$ cat config.mk
export PLATFORM = asap7
export DESIGN_NAME = mem_port_arbiter
export DESIGN_NICKNAME = d
export VERILOG_FILES = /design/src/rtl/mem_port_arbiter.sv
export SDC_FILE = /design/constraint.sdc
export NUM_CORES = 1
export LEC_CHECK = 0
export BUFFER_PORTS_ARGS = -buffer_cell BUFx3_ASAP7_75t_R
export CAP_MARGIN = 20
export CORE_MARGIN = 2
export CORE_UTILIZATION = 50
export CORNER = TC
export DETAILED_ROUTE_END_ITERATION = 16
export MAX_ROUTING_LAYER = M5
export PLACE_DENSITY = 0.87
export SETUP_SLACK_MARGIN = 10.0
export SYNTH_ARGS = -nofsm -noshare
export SYNTH_HDL_FRONTEND = slang
export SYNTH_SLANG_ARGS = --single-unit
export TNS_END_PERCENT = 30
$ cat constraint.sdc
# times in ps, capacitances in fF
create_clock -name clk_i -period 480 [get_ports clk_i]
set_input_delay 48 -clock clk_i [delete_from_list [all_inputs] [get_ports clk_i]]
set_output_delay 48 -clock clk_i [all_outputs]
set_load 2 [all_outputs]
$ cat src/rtl/mem_port_arbiter.sv
// Shares one single-ported memory between the fetch (IF) and load/store (D) ports.
// One transaction in flight, round-robin on contention, response watchdog.
`timescale 1ns/1ps
module mem_port_arbiter #(
    parameter int unsigned ADDR_W  = 32,
    parameter int unsigned DATA_W  = 32,
    parameter int unsigned TIMEOUT = 15,
    parameter bit          D_FIRST = 1'b1
) (
    input  logic                clk_i,
    input  logic                reset_i,
    input  logic                if_req_i,
    input  logic [ADDR_W-1:0]   if_addr_i,
    output logic                if_gnt_o,
    output logic                if_rvalid_o,
    output logic [DATA_W-1:0]   if_rdata_o,
    input  logic                d_req_i,
    input  logic                d_we_i,
    input  logic [ADDR_W-1:0]   d_addr_i,
    input  logic [DATA_W-1:0]   d_wdata_i,
    input  logic [DATA_W/8-1:0] d_be_i,
    output logic                d_gnt_o,
    output logic                d_rvalid_o,
    output logic [DATA_W-1:0]   d_rdata_o,
    output logic                mem_req_o,
    output logic                mem_we_o,
    output logic [ADDR_W-1:0]   mem_addr_o,
    output logic [DATA_W-1:0]   mem_wdata_o,
    output logic [DATA_W/8-1:0] mem_be_o,
    input  logic                mem_gnt_i,
    input  logic                mem_rvalid_i,
    input  logic [DATA_W-1:0]   mem_rdata_i,
    output logic                err_o
);

    localparam int unsigned BE_W  = DATA_W / 8;
    localparam int unsigned TMR_W = (TIMEOUT > 1) ? $clog2(TIMEOUT) : 1;
    localparam logic        OWN_IF = 1'b0;
    localparam logic        OWN_D  = 1'b1;

    typedef enum logic [1:0] {
        S_IDLE  = 2'd0,
        S_ISSUE = 2'd1,
        S_WAIT  = 2'd2
    } state_e;

    state_e            state_q, state_d;
    logic              owner_q, owner_d;
    logic              last_q, last_d;
    logic              we_q, we_d;
    logic [ADDR_W-1:0] addr_q, addr_d;
    logic [DATA_W-1:0] wdata_q, wdata_d;
    logic [BE_W-1:0]   be_q, be_d;
    logic [TMR_W-1:0]  timer_q, timer_d;

    logic              grant_d;
    logic              grant_if;
    logic              resp_valid;
    logic [DATA_W-1:0] resp_data;

    // State and latched-request registers
    always_ff @(posedge clk_i) begin
        if (reset_i) begin
            state_q <= S_IDLE;
            owner_q <= OWN_IF;
            last_q  <= D_FIRST ? OWN_IF : OWN_D;
            we_q    <= 1'b0;
            addr_q  <= '0;
            wdata_q <= '0;
            be_q    <= '0;
            timer_q <= '0;
        end else begin
            state_q <= state_d;
            owner_q <= owner_d;
            last_q  <= last_d;
            we_q    <= we_d;
            addr_q  <= addr_d;
            wdata_q <= wdata_d;
            be_q    <= be_d;
            timer_q <= timer_d;
        end
    end

    // Next state, arbitration and response routing
    always_comb begin
        state_d     = state_q;
        owner_d     = owner_q;
        last_d      = last_q;
        we_d        = we_q;
        addr_d      = addr_q;
        wdata_d     = wdata_q;
        be_d        = be_q;
        timer_d     = timer_q;
        if_gnt_o    = 1'b0;
        d_gnt_o     = 1'b0;
        resp_valid  = 1'b0;
        resp_data   = '0;
        err_o       = 1'b0;
        mem_req_o   = 1'b0;
        mem_we_o    = 1'b0;
        mem_addr_o  = '0;
        mem_wdata_o = '0;
        mem_be_o    = '0;

        // On contention the port that was not served last wins
        grant_d  = d_req_i && (!if_req_i || (last_q == OWN_IF));
        grant_if = if_req_i && !grant_d;

        case (state_q)
            S_IDLE: begin
                err_o = mem_rvalid_i;
                if (grant_d) begin
                    d_gnt_o = 1'b1;
                    owner_d = OWN_D;
                    last_d  = OWN_D;
                    we_d    = d_we_i;
                    addr_d  = d_addr_i;
                    wdata_d = d_wdata_i;
                    be_d    = d_be_i;
                    state_d = S_ISSUE;
                end else if (grant_if) begin
                    if_gnt_o = 1'b1;
                    owner_d  = OWN_IF;
                    last_d   = OWN_IF;
                    we_d     = 1'b0;
                    addr_d   = if_addr_i;
                    wdata_d  = '0;
                    be_d     = '1;
                    state_d  = S_ISSUE;
                end
            end
            S_ISSUE: begin
                err_o       = mem_rvalid_i;
                mem_req_o   = 1'b1;
                mem_we_o    = we_q;
                mem_addr_o  = addr_q;
                mem_wdata_o = wdata_q;
                mem_be_o    = be_q;
                if (mem_gnt_i) begin
                    state_d = S_WAIT;
                    timer_d = '0;
                end
            end
            S_WAIT: begin
                // A response arriving on the expiry cycle still wins
                if (mem_rvalid_i) begin
                    resp_valid = 1'b1;
                    resp_data  = we_q ? '0 : mem_rdata_i;
                    state_d    = S_IDLE;
                end else if (timer_q == TMR_W'(TIMEOUT - 1)) begin
                    resp_valid = 1'b1;
                    err_o      = 1'b1;
                    state_d    = S_IDLE;
                end else begin
                    timer_d = timer_q + TMR_W'(1);
                end
            end
            default: state_d = S_IDLE;
        endcase

        if_rvalid_o = resp_valid && (owner_q == OWN_IF);
        d_rvalid_o  = resp_valid && (owner_q == OWN_D);
        if_rdata_o  = if_rvalid_o ? resp_data : '0;
        d_rdata_o   = d_rvalid_o ? resp_data : '0;

        if (reset_i) begin
            if_gnt_o    = 1'b0;
            d_gnt_o     = 1'b0;
            if_rvalid_o = 1'b0;
            d_rvalid_o  = 1'b0;
            if_rdata_o  = '0;
            d_rdata_o   = '0;
            err_o       = 1'b0;
        end
    end

endmodule
### Word-level counts from Yosys, hierarchy flattened

Index checks and enable logic that the tools add are counted.

| storage, ports and cells | value |
|---|---|
| register bits after elaboration | 76 |
| output and inout bits | 139 |
| bits of input ports | 139 |
| logic and storage cells | 77 |

| cells by class | value |
|---|---|
| $add $sub $neg | 1 |
| bitwise logic cells | 1 |
| eq/ne operators | 8 |
| reductions and logical operators | 14 |
| mux-type cells | 46 |

Operator list:

| kind | number |
|---|---|
| 32-bit two-way mux | 13 |
| 4-bit two-way mux | 6 |
| 1-bit two-way mux | 19 |
| 2-bit two-way mux | 5 |
| 4-bit case mux with 2 select lines | 1 |
| 2-bit inequality test (second input constant) | 3 |
| 3-bit inequality test (second input constant) | 2 |
| 2-bit case mux with 3 select lines | 1 |
| 4-bit by 1-bit adder with 4-bit output (second input constant) | 1 |
| 4-bit == test (second input constant) | 1 |
| 1-bit logical AND | 4 |
| 4-bit AND reduction | 1 |
| 2-bit nonzero test | 2 |
| 3-bit AND reduction | 1 |
| 2-bit by 1-bit == test with 1-bit output (second input constant) | 1 |
| 2-bit == test (second input constant) | 1 |
| 1-bit logical NOT | 2 |
| 2-bit logical NOT | 1 |
| 1-bit case mux with 2 select lines | 1 |
| 2-bit AND reduction | 1 |
| 2-bit OR reduction | 1 |
| 1-bit logical OR | 1 |
| 1-bit inverter | 1 |

### Longest topological paths before layout

Gate-level depths: netlist of run 1.

| logic depth | value |
|---|---|
| depth after elaboration | 9 |
| mapped depth | 6 |
| mapped depth without buffers | 4 |

### Worst setup path before layout of run 1

OpenSTA, ideal clock, no wires.

| timing path | value |
|---|---|
| path type | register to output |
| from | register state_q[0] |
| to | output mem_addr_o[0] |
| slack | 215.8 ps |
| stages on the path, launching flop included | 6 |
| arrival time | 216.2 ps |
| cell sequence | DFFHQNx1 INVx1 NAND2x1 BUFx3 BUFx2 NOR2x1 |

| on the way | value |
|---|---|
| word-level cells in the longest chain between the ends | 2 |

RTL lines:

| what | RTL line | text |
|---|---|---|
| start, declared | 47 | `state_e state_q, state_d;` |
| start signal, assigned | 73 | `state_q <= state_d;` |
| 2-bit by 1-bit == test with 1-bit output | 109 | `case (state_q)` |
| 32-bit two-way mux | 109 |  |
| end, declared | 27 | `output logic [ADDR_W-1:0] mem_addr_o,` |

No other way between the ends.

### Worst setup path in the final report of run 1

| timing path | value |
|---|---|
| from | register state_q[1] |
| to | output if_rdata_o[13] |

| on the way | value |
|---|---|
| word-level cells in the longest chain between the ends | 5 |
| elaborated cells on any way between the ends | 6 |
| those cells by class | 1 x eq/ne; 4 x mux; 1 x reduce/logical |

RTL lines:

| what | RTL line | text |
|---|---|---|
| 2-bit == test (*) | 109 |  |
| 1-bit two-way mux | 109 |  |
| 1-bit logical AND | 161 | `if_rvalid_o = resp_valid && (owner_q == OWN_IF);` |
| 32-bit two-way mux (*) | 163 | `if_rdata_o = if_rvalid_o ? resp_data : '0;` |
| 32-bit two-way mux (*) | 166 | `if (reset_i) begin` |
| end, declared | 16 | `output logic [DATA_W-1:0] if_rdata_o,` |

Every way passes the cells marked *; elsewhere a longest branch is shown, timed or not.

==> out/results.txt, run 1 <==
CTS root buffer: BUFx4
Syn Nets: 672
Crit Path Class: reg -> out
GPL Wtd Cong: 0.624
Max-cap violations: 0
Layout Area Growth over Synthesis: 42.1%
crit-path cells: INVx1 -> AND2x2 -> AND4x1 -> AND3x1 -> BUFx3
die area: 234 µm²
DRC viols: 0
clock sink count: 76
# setup viols final: 0
Min-Delay Path Class: in -> reg
Mapped Cells: 533
GRT Max-Usage Layer: M2
Synth Area per Inst: 0.120 µm²
Routed WL: 2.15 mm
antenna cells: 0
total placed cells including tap cells: 839
slowest CP cell: AND4x1
most frequent cell after synthesis: AND3x1
Worst Max-Slew Pin Slew: 206 ps
top-area cell type share of the netlist area: 34.8%
M4 Use GR: 6.56%
vias per cell: 7.17
final non-filler cell total: 888
Port Buffers: 277
Critical Path End Type: output pin
largest cells by area after synthesis: DFFHQNx1 (35%), AND3x1 (14%), OA211x2 (12%)
Core Region: 124 µm²
M3 Resource Use GR: 19.1%
io pins: 278
post-synthesis sequential area ratio: 34.8%
DRT antenna net count: 0
Worst Skew: 3.96 ps
die width: 15.3 µm
setup TNS: 0 ps
Worst Path Buf+Inv: 2
Worst setup SP type: flop
Pleak: 93.5 nW
VDD IR max: 0.00370 V
global-route usage over all layers: 14.0%
fin crit share: 94.7%
Fin. Hold Viols: 0
share of post-route cells with drive strength above 1: 51.5%
Clk Latency, worst-skew pair: 64 ps
Hold WS: 6.36 ps
Max Fclk: 2200 MHz
dpl hpwl: 1.66 mm
Die H: 15.3 µm
total CTS buffers: 9
critical path data required time: 432 ps
CTS tree: done
PD cells: 5420 mW/mm²
Synth area leader: DFFHQNx1
RSZ-0062 raised after global routing: no
Slew HR: 35.5%
Slew Limit Fails: 0
vias in the first global route: 5860
worst stage delay on the critical path: 115 ps
clock-pin transition on the worst setup and hold timing paths: 24 ps
synthesized area: 63.7 µm²
htree depth: 3
first-pass GRT wire length: 3.16 mm
Starting Density: 51.3%
fin nets: 940
maximum clock path buffer count: 2
CP max FO: 32
Post-DP Area: 86.4 µm²
Synth cell types: 26
Final Total Pwr: 491 µW
fin area: 90.6 µm²
outcome: finished, final reports clean
grt ovf: 0
minimum clock period: 454 ps
Core Rows: 41
ys flop type: DFFHQNx1
Initial DRC Count: 254
Worst Path Arrival: 406 ps
Seq cells post-synth: 76
vias: 6369
fraction of registers with async set/reset: 0%
Initial DRT Pass Iterations: 4
wire per inst: 2.42 µm
list of most frequent post-synthesis cells: AND3x1 (103), DFFHQNx1 (76), OA211x2 (68)
grt M2 use: 21.2%
crit-path leading delay family: simple AND/OR/NAND/NOR gates
largest net degree at the start of global routing: 83
synth warn: 1
## power breakdown
group | switching (mW) | total (mW) | leakage, nW | internal, mW
Clock | 0.0677 | 0.127 | 2.23 | 0.0591
Sequential | 0.0120 | 0.223 | 17.1 | 0.211
Combinational | 0.0683 | 0.141 | 74.2 | 0.0728
Total | 0.148 | 0.491 | 93.5 | 0.343
## placed cells by master (no fill, tap or decap)
cell,instances
BUFx4f,1
OA211x2,68
AND2x2,4
AND5x1,1
AOI21x1,1
INVx1,47
BUFx10,3
AND4x2,1
BUFx4,9
AND4x1,4
INVx3,3
OR2x2,1
AOI221x1,4
OAI21x1,4
AND2x4,2
BUFx2,33
BUFx3,285
AO31x2,1
NAND2x1,34
AO21x1,34
DFFHQNx1,76
NOR2x1,41
NOR3x1,1
OR4x1,2
OA21x2,1
INVx5,2
AO211x2,1
AO32x1,33
OR3x1,6
AND3x1,103
## state kept, by name, summed over array words and instances (netlist names)
| register | flops |
|---|---|
| last_q | 1 |
| timer_q | 4 |
| we_q | 1 |
| wdata_q | 32 |
| addr_q | 32 |
| state_q | 2 |
| be_q | 4 |
## cells by family after synthesis
group	Yosys count	share of synthesized area (%)
compound gates	147	26.2
buf+inv	110	11.0
flops	76	34.8
simple gates	200	28.0
## layout make-up
cell class | instances | area, µm²
sequential | 76 | 22.2
timing repair buffer | 319 | 27.5
fill | 641 | 33.8
clock buffer | 12 | 1.44
clock inverter | 4 | 0.350
inverter | 48 | 2.13
tap | 82 | 2.39
multi-input combinational | 347 | 34.6
## layer usage
| metal | wire (µm) | up-vias |
|---|---|---|
| M1 | - | 2446 |
| M2 | 648 | 3158 |
| M7 | 0 | - |
| M4 | 350 | 184 |
| M6 | 0 | 0 |
| M3 | 915 | 581 |
| M5 | 233 | 0 |
## per-stage QoR
step | utilization [%] | setup slack (ps)
detailed placement | 69.5 | 102
global route | 72.8 | 10.1
CTS | 72.7 | 27.6
finish | 72.8 | 25.6
global placement | 69.5 | 111
floorplan | - | 216
## repair_timing
item	4_1_cts	5_1_grt
hold buffers	30	3
setup endpoints to repair	0	19
hold endpoints to repair	30	3
gates resized for setup	0	1
setup buffers	0	0
## final timing paths
path,start,to,slack [ps],cells past startpoint
hold / removal,d_be_i[3],be_q[3]$_SDFFE_PP0P_,6,3
setup reg to reg,state_q[1]$_SDFFE_PP0P_,addr_q[7]$_SDFFE_PP0P_,111,5
setup / recovery,state_q[1]$_SDFFE_PP0P_,if_rdata_o[13],26,5
hold reg to reg,be_q[0]$_SDFFE_PP0P_,be_q[0]$_SDFFE_PP0P_,59,1
## worst register-to-register path: stages, from the launching register on
cell,delay [ps]
DFFHQNx1,97
AND2x4,34
OAI21x1,61
BUFx10,69
NAND2x1,65
OA211x2,31
No activity file was read; power rests on OpenSTA's default activity.
==> run 2: changes to the inputs <==
--- a/config.mk
+++ b/config.mk
@@ -7,6 +7,7 @@
 export LEC_CHECK = 0
 export BUFFER_PORTS_ARGS = -buffer_cell BUFx3_ASAP7_75t_R
 export CAP_MARGIN = 20
+export CORE_ASPECT_RATIO = 0.9
 export CORE_MARGIN = 2
 export CORE_UTILIZATION = 50
 export CORNER = TC
==> out/results.txt, run 2 (synthesis gave the netlist of run 1 again) <==
crit-path leading delay family: simple AND/OR/NAND/NOR gates (unchanged)
PD cells: 5450 mW/mm² (was 5420 mW/mm²)
global-route usage over all layers: 13.3% (was 14.0%)
worst stage delay on the critical path: 116 ps (was 115 ps)
most frequent cells in the layout: BUFx3 (285), AND3x1 (103), DFFHQNx1 (76) (unchanged)
Fin. Hold Viols: 0 (unchanged)
GPL Wtd Cong: 0.654 (was 0.624)
Slew HR: 35.2% (was 35.5%)
CP max FO: 32 (unchanged)
fin crit share: 83.0% (was 94.7%)
largest net degree at the start of global routing: 72 (was 83)
outcome: finished, final reports clean (unchanged)
Min-Delay Path Class: in -> reg (unchanged)
fillers: 637 (was 641)
Starting Density: 51.2% (was 51.3%)
Hold WS: 7.30 ps (was 6.36 ps)
final worst setup slack: 81.4 ps (was 25.6 ps)
combinational power share: 28.7% (about the same)
Reg power frac: 45.2% (was 45.4%)
io pins: 278 (unchanged)
Worst Path Arrival: 351 ps (was 406 ps)
DRT antenna net count: 0 (unchanged)
wire per inst: 2.37 µm (was 2.42 µm)
htree depth: 3 (unchanged)
Critical Path End Type: output pin (unchanged)
VDD IR max: 0.00200 V (was 0.00370 V)
critical path data required time: 432 ps (about the same)
r2r startpoint: state_q[1]$_SDFFE_PP0P_ (unchanged)
Layout Area Growth over Synthesis: 41.8% (was 42.1%)
minimum clock period: 399 ps (was 454 ps)
Worst Setup SP: state_q[0]$_SDFFE_PP0P_ (was state_q[1]$_SDFFE_PP0P_)
top flop regs: addr_q (32), wdata_q (32) (unchanged)
dpl hpwl: 1.62 mm (was 1.66 mm)
Core Rows: 39 (was 41)
Port Buffers: 277 (unchanged)
fin nets: 940 (unchanged)
final core utilization: 72.6% (was 72.8%)
clock sink count: 76 (unchanged)
Slew Limit Fails: 0 (unchanged)
Worst Max-Slew Pin Slew: 207 ps (was 206 ps)
commonest non-fill, non-tap cell in the layout: BUFx3 (unchanged)
vias in the first global route: 5823 (was 5860)
Worst Path Buf+Inv: 1 (was 2)
Cell Int Power: 345 µW (was 343 µW)
Core Region: 125 µm² (was 124 µm²)
Max-cap violations: 0 (unchanged)
crit-path cells: AND2x2 -> AND4x1 -> AND3x1 -> BUFx3 (was INVx1 -> AND2x2 -> AND4x1 -> AND3x1 -> BUFx3)
Routed WL: 2.10 mm (was 2.15 mm)
# setup viols final: 0 (unchanged)
vias per cell: 7.29 (was 7.17)
setup TNS: 0 ps (unchanged)
post-CTS sizing: 0 (unchanged)
CTS tree: done (unchanged)
pre-CTS setup slack: 155 ps (was 102 ps)
Worst Skew: 3.99 ps (was 3.96 ps)
maximum clock path buffer count: 2 (unchanged)
Max Fclk: 2510 MHz (was 2200 MHz)
total CTS buffers: 9 (unchanged)
slowest CP cell: AND4x1 (unchanged)
Clk Latency, worst-skew pair: 63 ps (was 64 ps)
antenna cells: 0 (unchanged)
hold_sp: d_be_i[1] (was d_be_i[3])
Sw Share: 30.0% (was 30.1%)
Pleak: 93.4 nW (was 93.5 nW)
Final Total Pwr: 493 µW (was 491 µW)
Worst setup SP type: flop (unchanged)
Crit Path Class: reg -> out (unchanged)
RSZ-0062 raised after global routing: no (unchanged)
die area: 234 µm² (about the same)
grt ovf: 0 (unchanged)
Clock power frac: 26.2% (was 25.8%)
clock-pin transition on the worst setup and hold timing paths: 25 ps (was 24 ps)
Initial DRC Count: 224 (was 254)
Die H: 14.7 µm (was 15.3 µm)
die width: 15.9 µm (was 15.3 µm)
DRC viols: 0 (unchanged)
first-pass GRT wire length: 3.04 mm (was 3.16 mm)
share of post-route cells with drive strength above 1: 51.4% (was 51.5%)
CTS root buffer: BUFx4 (unchanged)
vias: 6447 (was 6369)
Initial DRT Pass Iterations: 4 (unchanged)
P_sw: 148 µW (about the same)
run 2: changes by cell type in the layout (fill, tap and decap cells not counted):
| cell | previous run | this run |
|---|---|---|
| INVx3 | 3 | 5 |
| AND4x2 | 1 | 0 |
| AND4x1 | 4 | 5 |
| BUFx24 | 0 | 1 |
| BUFx4f | 1 | 0 |
| BUFx2 | 33 | 34 |
| BUFx6f | 0 | 1 |
| BUFx10 | 3 | 0 |
| INVx5 | 2 | 1 |
run 2: layer usage:
metal | up-vias | routed length, µm | global-route usage [%]
M7 | - | 0 | -
M6 | 0 | 0 | -
M5 | 0 | 204 | 5.34
M4 | 169 | 371 | 7.96
M3 | 629 | 868 | 17.7
M2 | 3203 | 654 | 19.7
M1 | 2446 | - | -
run 2: power by group through the flow:
stage          Clock [mW]  Combinational [mW]  Sequential (mW)
2_1_floorplan           0              0.0944            0.229
3_3_place_gp            0               0.134            0.230
3_5_place_dp            0               0.136            0.230
4_1_cts             0.130               0.139            0.222
5_1_grt             0.136               0.148            0.223
6_report            0.129               0.141            0.223
run 2: per-stage QoR:
step           instances  area (µm²)
2_1_floorplan        533        63.7
3_3_place_gp         835        86.2
3_5_place_dp         835        86.2
4_1_cts              875        89.8
5_1_grt              884        90.4
6_report             884        90.4
run 2: final cells by class:
| class | instances | area (µm²) | share of cell area [%] |
|---|---|---|---|
| inverters | 48 | 2.13 | 2.35 |
| repair buffers | 319 | 27.5 | 30.4 |
| flip-flops and latches | 76 | 22.2 | 24.5 |
| clock buffers | 11 | 1.43 | 1.58 |
| clock inverters | 5 | 0.394 | 0.435 |
| well taps | 78 | 2.27 | 2.52 |
| multi-input cells | 347 | 34.5 | 38.2 |
run 2: path summary, 6_finish.rpt:
| check | endpoint | slack [ps] | cells past startpoint |
|---|---|---|---|
| worst max-delay path | d_rdata_o[18] | 81 | 4 |
| worst min-delay path | be_q[1]$_SDFFE_PP0P_ | 7 | 3 |
| worst max register to register | addr_q[6]$_SDFFE_PP0P_ | 158 | 5 |
| worst min register to register | be_q[1]$_SDFFE_PP0P_ | 60 | 1 |
run 2: what timing repair did:
action	4_1_cts	5_1_grt
setup endpoints to repair	0	0
hold buffers	24	9
setup buffers	0	0
endpoints found under the hold margin	24	9
run 2: worst reg2reg max path, delay by kind of cell (launching register included):
| kind | cells | stage delay, ps |
|---|---|---|
| buf+inv | 2 | 121 |
| compound gates | 2 | 93 |
| flops | 1 | 56 |
| simple gates | 1 | 41 |
==> run 3: changes to the inputs <==
--- a/config.mk
+++ b/config.mk
@@ -9,11 +9,11 @@
 export CAP_MARGIN = 20
 export CORE_ASPECT_RATIO = 0.9
 export CORE_MARGIN = 2
-export CORE_UTILIZATION = 50
+export CORE_UTILIZATION = 47
 export CORNER = TC
 export DETAILED_ROUTE_END_ITERATION = 16
 export MAX_ROUTING_LAYER = M5
-export PLACE_DENSITY = 0.87
+export PLACE_DENSITY = 0.83
 export SETUP_SLACK_MARGIN = 10.0
 export SYNTH_ARGS = -nofsm -noshare
 export SYNTH_HDL_FRONTEND = slang
==> constraint.sdc (replaced) <==
# times in ps, capacitances in fF
create_clock -name clk_i -period 396 [get_ports clk_i]
set_input_delay 39.6 -clock clk_i [delete_from_list [all_inputs] [get_ports clk_i]]
set_output_delay 39.6 -clock clk_i [all_outputs]
set_load 2 [all_outputs]
==> out/results.txt, run 3 (synthesis gave the netlist of run 1 again) <==
outcome: finished, final reports clean (unchanged)
final non-filler cell total: 894 (was 884)
CP max FO: 34 (was 32)
GPL Wtd Cong: 0.641 (was 0.654)
Max-cap violations: 0 (unchanged)
die area: 245 µm² (was 234 µm²)
commonest non-fill, non-tap cell in the layout: BUFx3 (unchanged)
first-pass GRT wire length: 3.16 mm (was 3.04 mm)
grt ovf: 0 (unchanged)
die width: 16.3 µm (was 15.9 µm)
htree depth: 3 (unchanged)
clock sink count: 76 (unchanged)
FF+latch area: 22.2 µm² (unchanged)
Worst setup SP type: flop (unchanged)
CTS tree: done (unchanged)
vias per cell: 7.19 (was 7.29)
Layout Area Growth over Synthesis: 42.8% (was 41.8%)
post-CTS sizing: 0 (unchanged)
Max Fclk: 2780 MHz
Starting Density: 48.4% (was 51.2%)
global-route usage over all layers: 13.1% (was 13.3%)
Worst Skew: 4.08 ps (was 3.99 ps)
Port Buffers: 277 (unchanged)
most frequent cells in the layout: BUFx3 (286), AND3x1 (103), DFFHQNx1 (76) (was BUFx3 (285), AND3x1 (103), DFFHQNx1 (76))
largest net degree at the start of global routing: 76 (was 72)
PD cells: 6430 mW/mm² (was 5450 mW/mm²)
antenna cells: 0 (unchanged)
minimum clock period: 360 ps
Final Total Pwr: 585 µW (was 493 µW)
DRT antenna net count: 0 (unchanged)
CTS root buffer: BUFx4 (unchanged)
dpl hpwl: 1.67 mm (was 1.62 mm)
io pins: 278 (unchanged)
Routed WL: 2.16 mm (was 2.10 mm)
Crit Path Class: reg -> out (unchanged)
# setup viols final: 0 (unchanged)
Core Rows: 40 (was 39)
RSZ-0062 raised after global routing: no (unchanged)
Core Region: 132 µm² (was 125 µm²)
VDD IR max: 0.00241 V (was 0.00200 V)
area of the multi-input gates: 34.5 µm² (unchanged)
post-CTS setup buffers: 0 (unchanged)
Critical Path End Type: output pin (unchanged)
Die H: 15.0 µm (was 14.7 µm)
Initial DRT Pass Iterations: 4 (unchanged)
vias: 6432 (was 6447)
wire per inst: 2.41 µm (was 2.37 µm)
critical path data required time: 356 ps (was 432 ps)
share of post-route cells with drive strength above 1: 51.8% (was 51.4%)
Slew Limit Fails: 0 (unchanged)
Fin. Hold Viols: 0 (unchanged)
fillers: 700 (was 637)
maximum clock path buffer count: 2 (unchanged)
setup TNS: 0 ps (unchanged)
Initial DRC Count: 271 (was 224)
Worst Max-Slew Pin Slew: 116 ps (was 207 ps)
Hold WS: 1.76 ps (was 7.30 ps)
top flop regs: addr_q (32), wdata_q (32) (unchanged)
DRC viols: 0 (unchanged)
total CTS buffers: 9 (unchanged)
clock-pin transition on the worst setup and hold timing paths: 25 ps (about the same)
Pleak: 94.1 nW (was 93.4 nW)
fin nets: 948 (was 940)
Clk Latency, worst-skew pair: 63 ps (about the same)
Min-Delay Path Class: in -> reg (unchanged)
hold buffers post-CTS: 38 (was 24)
Worst Path Arrival: 320 ps (was 351 ps)
total placed cells including tap cells: 840 (was 835)
Slew HR: 63.8% (was 35.2%)
fin crit share: 90.9%
vias in the first global route: 5897 (was 5823)
run 3: final timing paths:
kind	start	end	slack, ps	cells after the start
max	last_q$_SDFFE_PP0P_	d_gnt_o	36	4
min	reset_i	be_q[3]$_SDFFE_PP0P_	2	2
max reg2reg	last_q$_SDFFE_PP0P_	wdata_q[26]$_SDFFE_PP0P_	118	4
min reg2reg	be_q[2]$_SDFFE_PP0P_	be_q[2]$_SDFFE_PP0P_	61	1
run 3: cell type report:
| type | count | share of cell area, % |
|---|---|---|
| Clock buffer | 11 | 1.31 |
| Timing Repair Buffer | 327 | 31.0 |
| Inverter | 48 | 2.34 |
| Sequential cell | 76 | 24.4 |
| Multi-Input combinational cell | 347 | 38.0 |
| Tap cell | 80 | 2.56 |
| Clock inverter | 5 | 0.465 |
run 3: critical path: stages (launching register included):
cell      delay, ps
DFFHQNx1         65
BUFx3            48
OA211x2          56
AND2x4           41
BUFx3            32
run 3: metrics by stage:
stage / worst slack, ps / area, µm² / util [%]
after floorplan: 140 / 63.7 / -
after global placement: 118 / 86.6 / 65.7
after detailed placement: 112 / 86.6 / 65.7
after CTS: 39.4 / 91.0 / 69.0
after global routing: 25.1 / 91.0 / 69.0
final: 36.1 / 91.0 / 69.0
run 3: where the power goes:
group	switching [mW]	internal, mW
clock	0.0824	0.0601
combinational	0.0831	0.0887
sequential	0.0153	0.256
run 3: routing by layer:
metal,global-route usage (%),vias up,wire length (µm)
M4,6.42,174,338
M3,18.0,575,905
M7,-,-,0
M2,20.1,3221,712
M1,-,2462,-
M5,5.44,0,200
M6,-,0,0
